**src/rtl/pla_rom_reverse_search.sv**
```systemverilog
`default_nettype none
//============================================================================
// Module   : pla_rom_reverse_search
// Purpose  : Reverse-lookup engine for a combinational PLA ROM. It accepts a
//            key and a care-mask, sweeps every ROM address and reports the
//            lowest address whose output word matches the key under the mask,
//            together with the number of matching addresses.
// Revision : 1.0 - initial release
//----------------------------------------------------------------------------
// Ports:
//   clk        in   system clock, rising edge
//   rst        in   synchronous active-high reset
//   req_valid  in   search request valid
//   req_ready  out  engine idle, can accept a request
//   req_key    in   [DATA_W]   target output word
//   req_mask   in   [DATA_W]   care bits (1 = compare)
//   rom_addr   out  [ADDR_W]   ROM input vector
//   rom_data   in   [DATA_W]   ROM output word, combinational from rom_addr
//   rsp_valid  out  result valid
//   rsp_ready  in   result consumed
//   rsp_found  out  at least one address matched
//   rsp_addr   out  [ADDR_W]   lowest matching address (0 when not found)
//   rsp_count  out  [ADDR_W+1] number of matching addresses
// Configuration:
//   PLA_SEARCH_EARLY_EXIT_EN - when defined, the scan stops after the first
//   match and rsp_count reports 1 (found) or 0 (not found).
//============================================================================
module pla_rom_reverse_search #(
  parameter int ADDR_W = 6,
  parameter int DATA_W = 48
) (
  input  logic              clk,
  input  logic              rst,
  input  logic              req_valid,
  output logic              req_ready,
  input  logic [DATA_W-1:0] req_key,
  input  logic [DATA_W-1:0] req_mask,
  output logic [ADDR_W-1:0] rom_addr,
  input  logic [DATA_W-1:0] rom_data,
  output logic              rsp_valid,
  input  logic              rsp_ready,
  output logic              rsp_found,
  output logic [ADDR_W-1:0] rsp_addr,
  output logic [ADDR_W:0]   rsp_count
);

  localparam logic [ADDR_W-1:0] ADDR_LAST = '1;
  localparam logic [ADDR_W-1:0] ADDR_ONE  = {{(ADDR_W-1){1'b0}}, 1'b1};
  localparam logic [ADDR_W:0]   CNT_ONE   = {{ADDR_W{1'b0}}, 1'b1};

  typedef enum logic [1:0] {
    ST_IDLE = 2'd0,
    ST_SCAN = 2'd1,
    ST_DONE = 2'd2
  } state_t;

  state_t              state_q, state_d;
  logic [DATA_W-1:0]   key_q, key_d;
  logic [DATA_W-1:0]   mask_q, mask_d;
  logic [ADDR_W-1:0]   addr_q, addr_d;
  logic                found_q, found_d;
  logic [ADDR_W-1:0]   res_addr_q, res_addr_d;
  logic [ADDR_W:0]     count_q, count_d;
  logic                match;

  // Only the masked bits take part in the comparison.
  assign match = (((rom_data ^ key_q) & mask_q) == '0);

  always_comb begin
    state_d    = state_q;
    key_d      = key_q;
    mask_d     = mask_q;
    addr_d     = addr_q;
    found_d    = found_q;
    res_addr_d = res_addr_q;
    count_d    = count_q;

    unique case (state_q)
      ST_IDLE: begin
        if (req_valid) begin
          key_d      = req_key;
          mask_d     = req_mask;
          found_d    = 1'b0;
          res_addr_d = '0;
          count_d    = '0;
          addr_d     = '0;
          state_d    = ST_SCAN;
        end
      end

      ST_SCAN: begin
`ifdef PLA_SEARCH_EARLY_EXIT_EN
        // The hit was recorded on the previous cycle; stop here so that a
        // hit at address a becomes visible a+2 cycles after accept.
        if (found_q) begin
          state_d = ST_DONE;
        end else begin
          if (match) begin
            found_d    = 1'b1;
            res_addr_d = addr_q;
            count_d    = CNT_ONE;
          end
          if (addr_q == ADDR_LAST) begin
            state_d = ST_DONE;
          end else begin
            addr_d = addr_q + ADDR_ONE;
          end
        end
`else
        if (match) begin
          count_d = count_q + CNT_ONE;
          if (!found_q) begin
            found_d    = 1'b1;
            res_addr_d = addr_q;
          end
        end
        // The last address ends the scan; rom_addr never wraps here.
        if (addr_q == ADDR_LAST) begin
          state_d = ST_DONE;
        end else begin
          addr_d = addr_q + ADDR_ONE;
        end
`endif
      end

      ST_DONE: begin
        if (rsp_ready) begin
          addr_d  = '0;
          state_d = ST_IDLE;
        end
      end

      default: begin
        state_d = ST_IDLE;
        addr_d  = '0;
      end
    endcase
  end

  always_ff @(posedge clk) begin
    if (rst) begin
      state_q    <= ST_IDLE;
      key_q      <= '0;
      mask_q     <= '0;
      addr_q     <= '0;
      found_q    <= 1'b0;
      res_addr_q <= '0;
      count_q    <= '0;
    end else begin
      state_q    <= state_d;
      key_q      <= key_d;
      mask_q     <= mask_d;
      addr_q     <= addr_d;
      found_q    <= found_d;
      res_addr_q <= res_addr_d;
      count_q    <= count_d;
    end
  end

  assign req_ready = (state_q == ST_IDLE);
  assign rsp_valid = (state_q == ST_DONE);
  assign rom_addr  = addr_q;
  assign rsp_found = found_q;
  assign rsp_addr  = res_addr_q;
  assign rsp_count = count_q;

endmodule
`default_nettype wire
```
**config.mk**
```make
export PLATFORM = asap7
export DESIGN_NAME = pla_rom_reverse_search
export DESIGN_NICKNAME = d
export VERILOG_FILES = /design/src/rtl/pla_rom_reverse_search.sv
export SDC_FILE = /design/constraint.sdc
export NUM_CORES = 1
export LEC_CHECK = 0
export BUFFER_PORTS_ARGS = -buffer_cell BUFx3_ASAP7_75t_R
export CAP_MARGIN = 25
export CORE_MARGIN = 1
export CORE_UTILIZATION = 59
export CORNER = WC
export DETAILED_ROUTE_END_ITERATION = 8
export PLACE_DENSITY = 0.95
export REMOVE_ABC_BUFFERS = 1
export SETUP_SLACK_MARGIN = 40.0
export SKIP_CTS_REPAIR_TIMING = 1
export SLEW_MARGIN = 25
export SYNTH_ARGS = -nofsm -noshare
export SYNTH_HDL_FRONTEND = slang
export SYNTH_SLANG_ARGS = --single-unit
```
**constraint.sdc**
```tcl
# times in ps, capacitances in fF
create_clock -name clk -period 860 [get_ports clk]
set_input_delay 86 -clock clk [delete_from_list [all_inputs] [get_ports clk]]
set_output_delay 86 -clock clk [all_outputs]
set_load 2 [all_outputs]
```
# Word-level counts from Yosys, hierarchy flattened
# Cells that the tools add are included.
# word_totals
register_bits	118
elab_cells	45
input_bits	148
# op_classes
n_bitwise	2
addsub	2
reduce_logical	8
muxes	17
n_eq_ne	9
# ops
cell	count
48-bit AND	1
48-bit zero test	1
48-bit bitwise XOR	1
6-bit two-way mux	5
6-bit case mux with 3 select lines	1
7-bit two-way mux	2
7-bit case mux with 2 select lines	1
6-bit case mux with 2 select lines	1
2-bit inequality test, second input constant	5
3-bit AND reduction	3
7-bit by 1-bit adder with 7-bit output, second input constant	1
6-bit by 1-bit adder with 6-bit output, second input constant	1
6-bit == test, second input constant	1
2-bit two-way mux	3
2-bit case mux with 3 select lines	1
4-bit AND reduction	1
2-bit by 1-bit == test with 1-bit output, second input constant	1
2-bit == test, second input constant	1
2-bit zero test	1
1-bit two-way mux	2
2-bit by 1-bit inequality test with 1-bit output, second input constant	1
1-bit case mux with 2 select lines	1
2-bit AND reduction	1
2-bit nonzero test	1

# Depth between registers and ports, before layout
# Gate-level depths: netlist of the first run.
# logic_depth
depth_word	5
ltp_mapped	8
mapped_depth_nobuf	6

# Worst setup path before layout of the first run
# Ideal clock, no wire load.
# synth_path
path_kind	reg2reg
from	register key_q[28]
to	register res_addr_q[2] (netlist: rsp_addr[2])
setup_slack_ps	394.3
period_less_slack_ps	465.7
n_path_buf	1
setup_time_ps	9.2
stages_incl_launch_ff	8
t_arrival_ps	456.5
required_ps	850.8
path_cell_list	DFFHQNx1 > XNOR2x1 > AO222x2 > OR5x1 > OR3x2 > BUFx6f > OA211x2 > OA21x2
# synth_between
elab_chain_len	5
# synth_lines
item	line_no	source
from (decl)	58	logic [DATA_W-1:0] key_q, key_d;
from (signal assigned)	151	key_q <= key_d;
48-bit bitwise XOR	67	assign match = (((rom_data ^ key_q) & mask_q) == '0);
48-bit AND	67	
48-bit zero test	67	
2-bit inequality test (no source line)	-	
4-bit AND reduction (no source line)	-	
to (signal assigned)	155	res_addr_q <= res_addr_d;
to (decl)	62	logic [ADDR_W-1:0] res_addr_q, res_addr_d;
# No other way between the ends.
# A chain may end at the register's enable or synchronous reset.

# Worst setup path after layout of the first run
# layout_path
from	register state_q[1]
to	register mask_q[3]
# layout_between
elab_chain_len	2
# layout_lines
item	line_no	source
from (decl)	57	state_t state_q, state_d;
from (signal assigned)	150	state_q <= state_d;
2-bit zero test	78	unique case (state_q)
2-bit AND reduction (no source line)	-	
to (signal assigned)	152	mask_q <= mask_d;
to (decl)	59	logic [DATA_W-1:0] mask_q, mask_d;
# No other way between the ends.

==> run_results.csv, run 1 <==
group,metric,value,unit
clock_network,numCtsBuffers,17,
min_path,hold_path_class,"primary input to flip-flop",
synth,synth_top_cell_area_share,39.4,%
clock_network,cts_sinks,118,
synth,syn_avg_cell_area,0.135,um2
route,wl_per_cell,2.08,um
flow_run,cap_violations,0,
min_path,min_delay_path_depth,2,
critical_path,cp_max_fo,88,
floorplan,core-area,144,um2
route,wirelength,1680,um
route,detail-route-antenna-nets,0,
layout,antenna_cells,0,
synth,synthTopCellsByArea,"DFFHQNx1, OA211x2, BUFx2, NAND2x1, XOR2x2",
clock_network,clk_pin_slew_worst_paths,21,ps
layout,fin_util,70.2,%
global_route,busiest_layer,"M2",
global_route,grt-ovfl-total,0,
synth,synth_top_area_cell,"DFFHQNx1",
power,p_switching,0.0911,mW
synth,ys_seq_area_share,39.4,%
synth,synthCells,649,
power,p_sw_share,24.2,%
floorplan,num_rows,44,
route,viasPerCell,7.19,
sta,hold_viol,0,
global_route,grt_first_pass_wirelength,2720,um
floorplan,die_w,14.2,um
placed_design,portBuffers,169,
route,drc,0,
sta,skew,7.72,ps
sta,max_slew_margin,32.6,%
critical_path,r2r_cells,5,
power,power,0.377,mW
layout,finalNonFillerCells,809,
critical_path,path_class,"flip-flop to flip-flop",
clock_network,cts_root_buffer,"BUFx4",
placed_design,dp.cells,777,
critical_path,cp-start-kind,"flip-flop",
clock_network,cts_max_level,4,
synth,synthesis.area,87.3,um2
sta,period_needed,535,ps
sta,worst_pin_slew,216,ps
global_route,grt_pass1_vias,5787,
sta,finalSetupViolCount,0,
floorplan,start_util,60.8,%
synth,synth_seq_cells,118,
clock_network,tritoncts,"done",
global_route,grt_max_degree,89,
global_route,gr-usage-m3,20.2,%
layout,drive_gt1_share,53.1,%
global_route,grtUsageTotal,10.7,%
route,first_iter_violations,217,
clock_network,clockBufferDepth,2,
power,seq_power_share,41.0,%
floorplan,ios,170,
power,p_comb_share,19.7,%
sta,rsz0062_at_grt,"false",
power,power_leakage,1230,nW
global_route,m4_usage,4.93,%
power,power_density,3740,nW/um2
clock_network,clock_latency,121,ps
critical_path,crit_arrival,643,ps
floorplan,dieArea,201,um2
sta,fin_hold_ws,9.85,ps
placed_design,routabilityCongestion,0.583,
sta,maxSlewViolCount,0,
sta,min_period_over_period,62.2,%
sta,fmax,1.87,GHz
layout,area_delta_synth_final,15.5,%
route,vias,5817,
synth,ys.warnings.count,1,
power,clockPowerShare,39.3,%
placed_design,hpwl,1260,um
critical_path,end_kind,"flip-flop",
power,intPower,0.285,mW
layout,fin_nets,856,
synth,synth.distinct_cells,29,
global_route,grt_use_m2,22.6,%
power,peakVddDrop,1.48,mV
status,status,"finished clean",
route,first_pass_iters,3,
layout,n_fill_cell,619,
floorplan,die_height,14.2,um
critical_path,required,969,ps
[critical path: stages (launching register included)]
cell      delay [ps]
DFFHQNx1         117
AND2x2            59
NAND2x1          100
BUFx6f           128
NAND2x1           33
OA211x2           64
[power by group through the flow]
stage                     Sequential (mW)  Combinational (mW)  Clock (mW)
after floorplan                     0.157              0.0723           0
after global placement              0.158              0.0725           0
after detailed placement            0.158              0.0738           0
after CTS                           0.154              0.0743       0.150
after global routing                0.155              0.0781       0.154
final                               0.154              0.0744       0.148
[registers in the layout, summed over array words and instances (netlist names)]
signal	count
rsp_count	7
rsp_found	1
rom_addr	6
key_q	48
mask_q	48
state_q	2
rsp_addr	6
[cell usage after synthesis]
library cell / count
OR4x1: 8
OR2x2: 6
OA21x2: 10
OR3x1: 9
OA22x2: 2
OAI21x1: 4
XNOR2x2: 1
NAND2x1: 100
OA211x2: 106
BUFx2: 133
BUFx6f: 1
INVx1: 27
XOR2x2: 45
AND4x1: 2
AO21x1: 7
OR5x1: 2
OR3x2: 1
AO222x2: 1
AOI211x1: 7
DFFHQNx1: 118
NAND3x1: 1
XNOR2x1: 3
AO22x1: 1
NOR2x1: 12
OAI22x1: 20
AO32x1: 6
NOR3x1: 1
AND2x2: 4
AND3x1: 11
[logic make-up (layout without fill, tap and decap cells)]
kind of cell	after synthesis	in the layout	synth area share (%)
compound gates	164	164	22.8
flops	118	118	39.4
buf+inv	161	233	12.6
xor+xnor	49	49	9.05
simple gates	157	157	16.1
[path summary, 6_finish.rpt]
check	slack, ps	startpoint	to
setup / recovery	325	state_q[1]	mask_q[3]
hold / removal	10	rst	rom_addr[0]
setup reg to reg	325	state_q[1]	mask_q[3]
hold reg to reg	106	rom_addr[3]	rom_addr[4]
[per-stage QoR]
| step | instance area [um2] | worst slack, ps | setup TNS [ps] |
|---|---|---|---|
| floorplan | 77.5 | -562 | -56626 |
| global placement | 95.4 | 341 | 0 |
| detailed placement | 95.4 | 324 | 0 |
| CTS | 101 | 325 | 0 |
| global route | 101 | 308 | 0 |
| finish | 101 | 325 | 0 |
[area by class of cell]
| type | count | area [um2] | area share, % |
|---|---|---|---|
| multi-input combinational | 370 | 41.9 | 41.6 |
| sequential | 118 | 34.4 | 34.1 |
| timing repair buffer | 174 | 15.3 | 15.1 |
| clock buffer | 28 | 5.19 | 5.15 |
| tap | 88 | 2.57 | 2.54 |
| inverter | 27 | 1.21 | 1.20 |
| clock inverter | 4 | 0.292 | 0.289 |
[metal layers]
| layer | part of all wire, % | wire (um) |
|---|---|---|
| M2 | 35 | 585 |
| M3 | 47 | 786 |
| M4 | 13 | 222 |
| M5 | 5.1 | 86 |
| M6 | 0 | 0 |
| M7 | 0 | 0 |
[cell usage in the layout (no fill, tap or decap), drive strengths merged]
| cell | n |
|---|---|
| AOI211 | 7 |
| AND2 | 4 |
| AO22 | 1 |
| OA21 | 10 |
| OR5 | 2 |
| INV | 31 |
| DFFHQN | 118 |
| OAI21 | 4 |
| OR4 | 8 |
| OAI22 | 20 |
| OA211 | 106 |
| NOR3 | 1 |
| BUF | 202 |
| OR2 | 6 |
| AO222 | 1 |
| AO21 | 7 |
| NOR2 | 12 |
| XOR2 | 45 |
| NAND3 | 1 |
| AND3 | 11 |
| OA22 | 2 |
| XNOR2 | 4 |
| AND4 | 2 |
| OR3 | 10 |
| AO32 | 6 |
| NAND2 | 100 |
Power figures use the tool's default switching activity.
==> run 2, diff against run 1 <==
--- a/config.mk
+++ b/config.mk
@@ -5,13 +5,14 @@
 export SDC_FILE = /design/constraint.sdc
 export NUM_CORES = 1
 export LEC_CHECK = 0
+export ABC_AREA = 1
 export BUFFER_PORTS_ARGS = -buffer_cell BUFx3_ASAP7_75t_R
 export CAP_MARGIN = 25
 export CORE_MARGIN = 1
-export CORE_UTILIZATION = 59
+export CORE_UTILIZATION = 50
 export CORNER = WC
 export DETAILED_ROUTE_END_ITERATION = 8
-export PLACE_DENSITY = 0.95
+export PLACE_DENSITY = 0.85
 export REMOVE_ABC_BUFFERS = 1
 export SETUP_SLACK_MARGIN = 40.0
 export SKIP_CTS_REPAIR_TIMING = 1
==> constraint.sdc (replaced) <==
# times in ps, capacitances in fF
create_clock -name clk -period 490 [get_ports clk]
set_input_delay 49 -clock clk [delete_from_list [all_inputs] [get_ports clk]]
set_output_delay 49 -clock clk [all_outputs]
set_load 2 [all_outputs]
==> run_results.csv, run 2 <==
group,metric,value,unit
synth,postSynth.asyncResetShare,0,%
min_path,min_delay_path_depth,4,
critical_path,required,587,ps
critical_path,ff2ff_setup_slack,57,ps
floorplan,dieArea,255,um2
global_route,grt_max_degree,51,
critical_path,rr_endpoint,"rsp_count[0]",
sta,finalSetupViolCount,0,
clock_network,cts_sinks,118,
power,clockPowerShare,35.9,%
power,power_density,5400,nW/um2
route,first_pass_iters,4,
route,vias,8249,
sta,worst_pin_slew,157,ps
clock_network,clock_latency,125,ps
clock_network,tritoncts,"done",
clock_network,clk_pin_slew_worst_paths,22,ps
global_route,grt_pass1_vias,6887,
floorplan,ios,170,
floorplan,core-area,192,um2
global_route,grtUsageTotal,9.76,%
layout,fin_util,70.3,%
synth,synthTopCellsByArea,"DFFHQNx1, OA21x2, AOI21x1, NAND2x1, INVx1",
synth,ys_seq_area_share,35.3,%
power,p_switching,0.203,mW
layout,fin_nets,1313,
min_path,hold_path_class,"primary input to flip-flop",
placed_design,post_dp_cell_area,114,um2
route,wirelength,2330,um
layout,antenna_cells,0,
route,wl_m3,1140,um
layout,final_common_cell,"BUFx2",
global_route,grt-ovfl-total,0,
floorplan,die_w,16.0,um
power,p_comb_share,27.1,%
critical_path,cp-start-kind,"flip-flop",
sta,min_period_over_period,88.3,%
critical_path,cp_max_fo,8,
layout,drive_gt1_share,53.7,%
clock_network,cts_max_level,4,
power,power_leakage,1700,nW
synth,synth_commonest_cells,"OA21x2, DFFHQNx1, NAND2x1, INVx1, AOI21x1",
layout,seqCellArea,34.4,um2
sta,skew,8.82,ps
critical_path,r2r_start,"key_q[33]",
clock_network,numCtsBuffers,17,
synth,ys.warnings.count,1,
placed_design,routabilityCongestion,0.564,
power,intPower,0.523,mW
route,wl_per_cell,1.82,um
power,seq_power_share,37.0,%
layout,final_cell_mix,"BUFx2, BUFx3, OA21x2",
route,drc,0,
layout,n_fill_cell,852,
clock_network,cts_root_buffer,"BUFx4",
synth,yosys_most_used_dff,"DFFHQNx1",
sta,rsz0062_at_grt,"true",
status,status,"finished clean",
power,p_sw_share,27.9,%
layout,multi_input_area,55.5,um2
sta,maxSlewViolCount,0,
synth,yosysMostFrequentCell,"OA21x2",
flow_run,cap_violations,0,
layout,fin_area,135,um2
route,first_iter_violations,117,
power,peakVddDrop,2.38,mV
route,wl_m2,843,um
synth,synth_top_area_cell,"DFFHQNx1",
sta,fin_setup_tns,0,ps
synth,synth_top_cell_area_share,35.3,%
sta,period_needed,433,ps
layout,area_delta_synth_final,38.3,%
critical_path,r2r_cells,11,
route,detail-route-antenna-nets,0,
critical_path,end_kind,"flip-flop",
sta,fmax,2.31,GHz
floorplan,die_height,16.0,um
floorplan,start_util,50.8,%
synth,syn_avg_cell_area,0.123,um2
critical_path,path_class,"flip-flop to flip-flop",
sta,hold_viol,0,
placed_design,portBuffers,169,
route,wl_m4,225,um
min_path,min_to,"key_q[13]",
min_path,worstHoldStart,"req_key[13]",
clock_network,clockBufferDepth,2,
placed_design,hpwl,1600,um
synth,synth.distinct_cells,26,
critical_path,crit_arrival,530,ps
synth,synthesis.area,97.5,um2
global_route,grt_first_pass_wirelength,3240,um
floorplan,num_rows,51,
synth,synthCells,794,
sta,max_slew_margin,50.9,%
synth,synth_seq_cells,118,
route,viasPerCell,6.44,
==> run 2: layer usage <==
layer  GRT usage [%]  vias to the layer above  part of all wire, %
M7                 0                        -                    0
M6                 0                        0                    0
M5              3.85                        0                  5.1
M4              4.39                      109                  9.7
M3              18.2                      459                   49
M2              21.6                     4329                   36
M1                 -                     3352                    -
==> run 2: per-stage QoR <==
stage               std cells  worst slack (ps)  hold WS, ps  total power, mW
floorplan                 758              -919         40.3            0.408
global placement         1041              66.4         89.4            0.446
detailed placement       1043              56.5         89.6            0.448
CTS                      1075              51.7        -45.4            0.704
global route             1280              36.8         4.62            0.747
finish                   1280              57.2         11.5            0.728
==> run 2: cells by family (layout without fill, tap and decap cells) <==
kind of cell              count (synthesis)  in the layout  synth area share, %
AOI/OAI and AO/OA                       299            299                 34.2
xor gates and xnor gates                  5              5                0.822
buffers and inverters                   145            529                 7.83
DFF                                     118            118                 35.3
and+or+nand+nor                         227            227                 21.9
==> run 2: area by class of cell <==
cell class              instances  share of cell area (%)
multi-input cells             531                    41.2
repair buffers                388                    23.4
inverters                     109                    3.71
clock inverters                 4                   0.216
flip-flops and latches        118                    25.5
clock buffers                  28                    3.81
well taps                     102                    2.20
==> run 2: worst max-delay path, cell delays in order, from the launching register on <==
cell and delay [ps]:
DFFHQNx1 90, INVx2 19, AOI21x1 27, NAND2x1 21
NAND2x1 31, NOR2x1 26, NAND2x1 24, NOR2x1 19
NAND2x1 23, OAI21x1 53, BUFx2 56, AOI21x1 17
==> run 2: how the worst max path moves through the flow <==
stage	endpoint	slack, ps	startpoint
6_report	rsp_count[0]	57	key_q[33]
5_1_grt	rsp_count[0]	37	key_q[18]
4_1_cts	rsp_addr[3]	52	state_q[1]
3_5_place_dp	rsp_addr[3]	56	state_q[1]
3_3_place_gp	rsp_addr[3]	66	state_q[1]
2_1_floorplan	rsp_count[1]	-919	state_q[0]
==> run 2: power groups by stage <==
| stage | clock [mW] | combinational [mW] | sequential (mW) |
|---|---|---|---|
| floorplan | 0 | 0.134 | 0.274 |
| global placement | 0 | 0.170 | 0.275 |
| detailed placement | 0 | 0.172 | 0.276 |
| CTS | 0.263 | 0.173 | 0.269 |
| global route | 0.270 | 0.206 | 0.271 |
| finish | 0.262 | 0.197 | 0.269 |
==> run 3, diff against run 2 <==
--- a/config.mk
+++ b/config.mk
@@ -11,7 +11,10 @@
 export CORE_MARGIN = 1
 export CORE_UTILIZATION = 50
 export CORNER = WC
+export CTS_CLUSTER_DIAMETER = 25
 export DETAILED_ROUTE_END_ITERATION = 8
+export HOLD_SLACK_MARGIN = 15.0
+export MAX_ROUTING_LAYER = M5
 export PLACE_DENSITY = 0.85
 export REMOVE_ABC_BUFFERS = 1
 export SETUP_SLACK_MARGIN = 40.0
==> run_results.csv, run 3 (synthesized netlist as in run 2, its figures left out) <==
group,metric,value,unit
clock_network,clockBufferDepth,2,
layout,final_common_cell,"BUFx2",
route,viasPerCell,6.37,
critical_path,required,586,ps
sta,skew,10.1,ps
floorplan,ios,170,
route,drc,0,
route,vias,8238,
clock_network,cts_max_level,4,
clock_network,cts_sinks,118,
critical_path,critPathLaunch,"key_q[46]",
sta,min_period_over_period,89.5,%
status,status,"finished, violations left",
floorplan,dieArea,255,um2
layout,final_cell_mix,"BUFx2, BUFx3, OA21x2",
critical_path,cp_max_fo,8,
route,first_pass_iters,4,
placed_design,portBuffers,169,
critical_path,crit_arrival,534,ps
global_route,grt_first_pass_wirelength,3230,um
clock_network,clk_pin_slew_worst_paths,21,ps
power,power_leakage,1760,nW
clock_network,clock_latency,125,ps
placed_design,hpwl,1600,um
layout,n_fill_cell,888,
layout,area_delta_synth_final,39.7,%
layout,fin_nets,1327,
route,wirelength,2400,um
sta,fmax,2.28,GHz
sta,worst_pin_slew,160,ps
global_route,grtUsageTotal,12.6,%
clock_network,numCtsBuffers,17,
floorplan,die_w,16.0,um
power,peakVddDrop,2.63,mV
layout,seqCellArea,34.4,um2
sta,fin_hold_ws,-38.8,ps
floorplan,die_height,16.0,um
flow_run,cap_violations,0,
layout,fin_util,71.0,%
global_route,grt_max_degree,51,
sta,rsz0062_at_grt,"true",
power,power_density,5510,nW/um2
critical_path,cp-start-kind,"flip-flop",
clock_network,cts_root_buffer,"BUFx4",
status,violations,"hold timing",
sta,maxSlewViolCount,0,
min_path,worstHoldStart,"req_mask[31]",
floorplan,start_util,50.8,%
sta,finalSetupViolCount,0,
route,wl_per_cell,1.85,um
floorplan,num_rows,51,
clock_network,tritoncts,"done",
global_route,grt-ovfl-total,0,
sta,hold_viol,25,
critical_path,path_class,"flip-flop to flip-flop",
layout,drive_gt1_share,54.4,%
placed_design,routabilityCongestion,0.605,
route,detail-route-antenna-nets,0,
critical_path,r2r_start,"key_q[46]",
floorplan,core-area,192,um2
layout,antenna_cells,0,
min_path,hold_path_class,"primary input to flip-flop",
route,first_iter_violations,111,
sta,max_slew_margin,50.1,%
sta,fin_setup_tns,0,ps
global_route,grt_pass1_vias,6970,
layout,multi_input_area,55.5,um2
sta,period_needed,438,ps
critical_path,end_kind,"flip-flop",
## run 3: critical path, cell delays in order, from the launching register on
cell and delay, ps:
DFFHQNx1 91, INVx2 23, AOI21x1 36, NAND2x1 23, NAND2x1 21, NOR2x1 21
NAND2x1 23, NOR2x1 21, NAND2x1 24, OAI21x1 53, BUFx3 53, AOI21x1 17
## run 3: metal layers
layer / wire (um) / global-route usage [%] / up-vias / share of wire, %
M1: - / - / 3380 / -
M2: 877 / 22.3 / 4317 / 37
M3: 1180 / 17.9 / 427 / 49
M4: 209 / 3.19 / 114 / 8.7
M5: 129 / 4.35 / 0 / 5.4
M6: 0 / - / 0 / 0
M7: 0 / - / - / 0
## run 3: power breakdown
group	switching, mW	internal (mW)	total (mW)
clock network	0.0930	0.182	0.276
registers	0.0160	0.253	0.269
logic	0.0968	0.107	0.205
## run 3: worst paths after layout
path                        to  slack, ps  depth (start not counted)
hold / removal      mask_q[31]        -39                          2
setup / recovery  rsp_count[0]         52                         11
setup reg to reg  rsp_count[0]         52                         11
hold reg to reg    rsp_addr[3]         93                          3
## run 3: cell type report
type	instances	share of cell area, %
Sequential cell	118	25.3
Clock buffer	29	4.07
Multi-Input combinational cell	531	40.8
Timing Repair Buffer	402	23.9
Clock inverter	3	0.161
Inverter	109	3.69
Tap cell	102	2.18
## run 3: through the flow
| stage | total power, mW | setup WS, ps | cell area (um2) | cells | hold WS, ps |
|---|---|---|---|---|---|
| 2_1_floorplan | 0.408 | -919 | 94.8 | 758 | 40.3 |
| 3_3_place_gp | 0.446 | 65.8 | 114 | 1041 | 89.4 |
| 3_5_place_dp | 0.448 | 54.1 | 114 | 1043 | 89.6 |
| 4_1_cts | 0.718 | 47.8 | 120 | 1075 | -42.9 |
| 5_1_grt | 0.770 | 32.8 | 136 | 1294 | -44.7 |
| 6_report | 0.750 | 51.6 | 136 | 1294 | -38.8 |
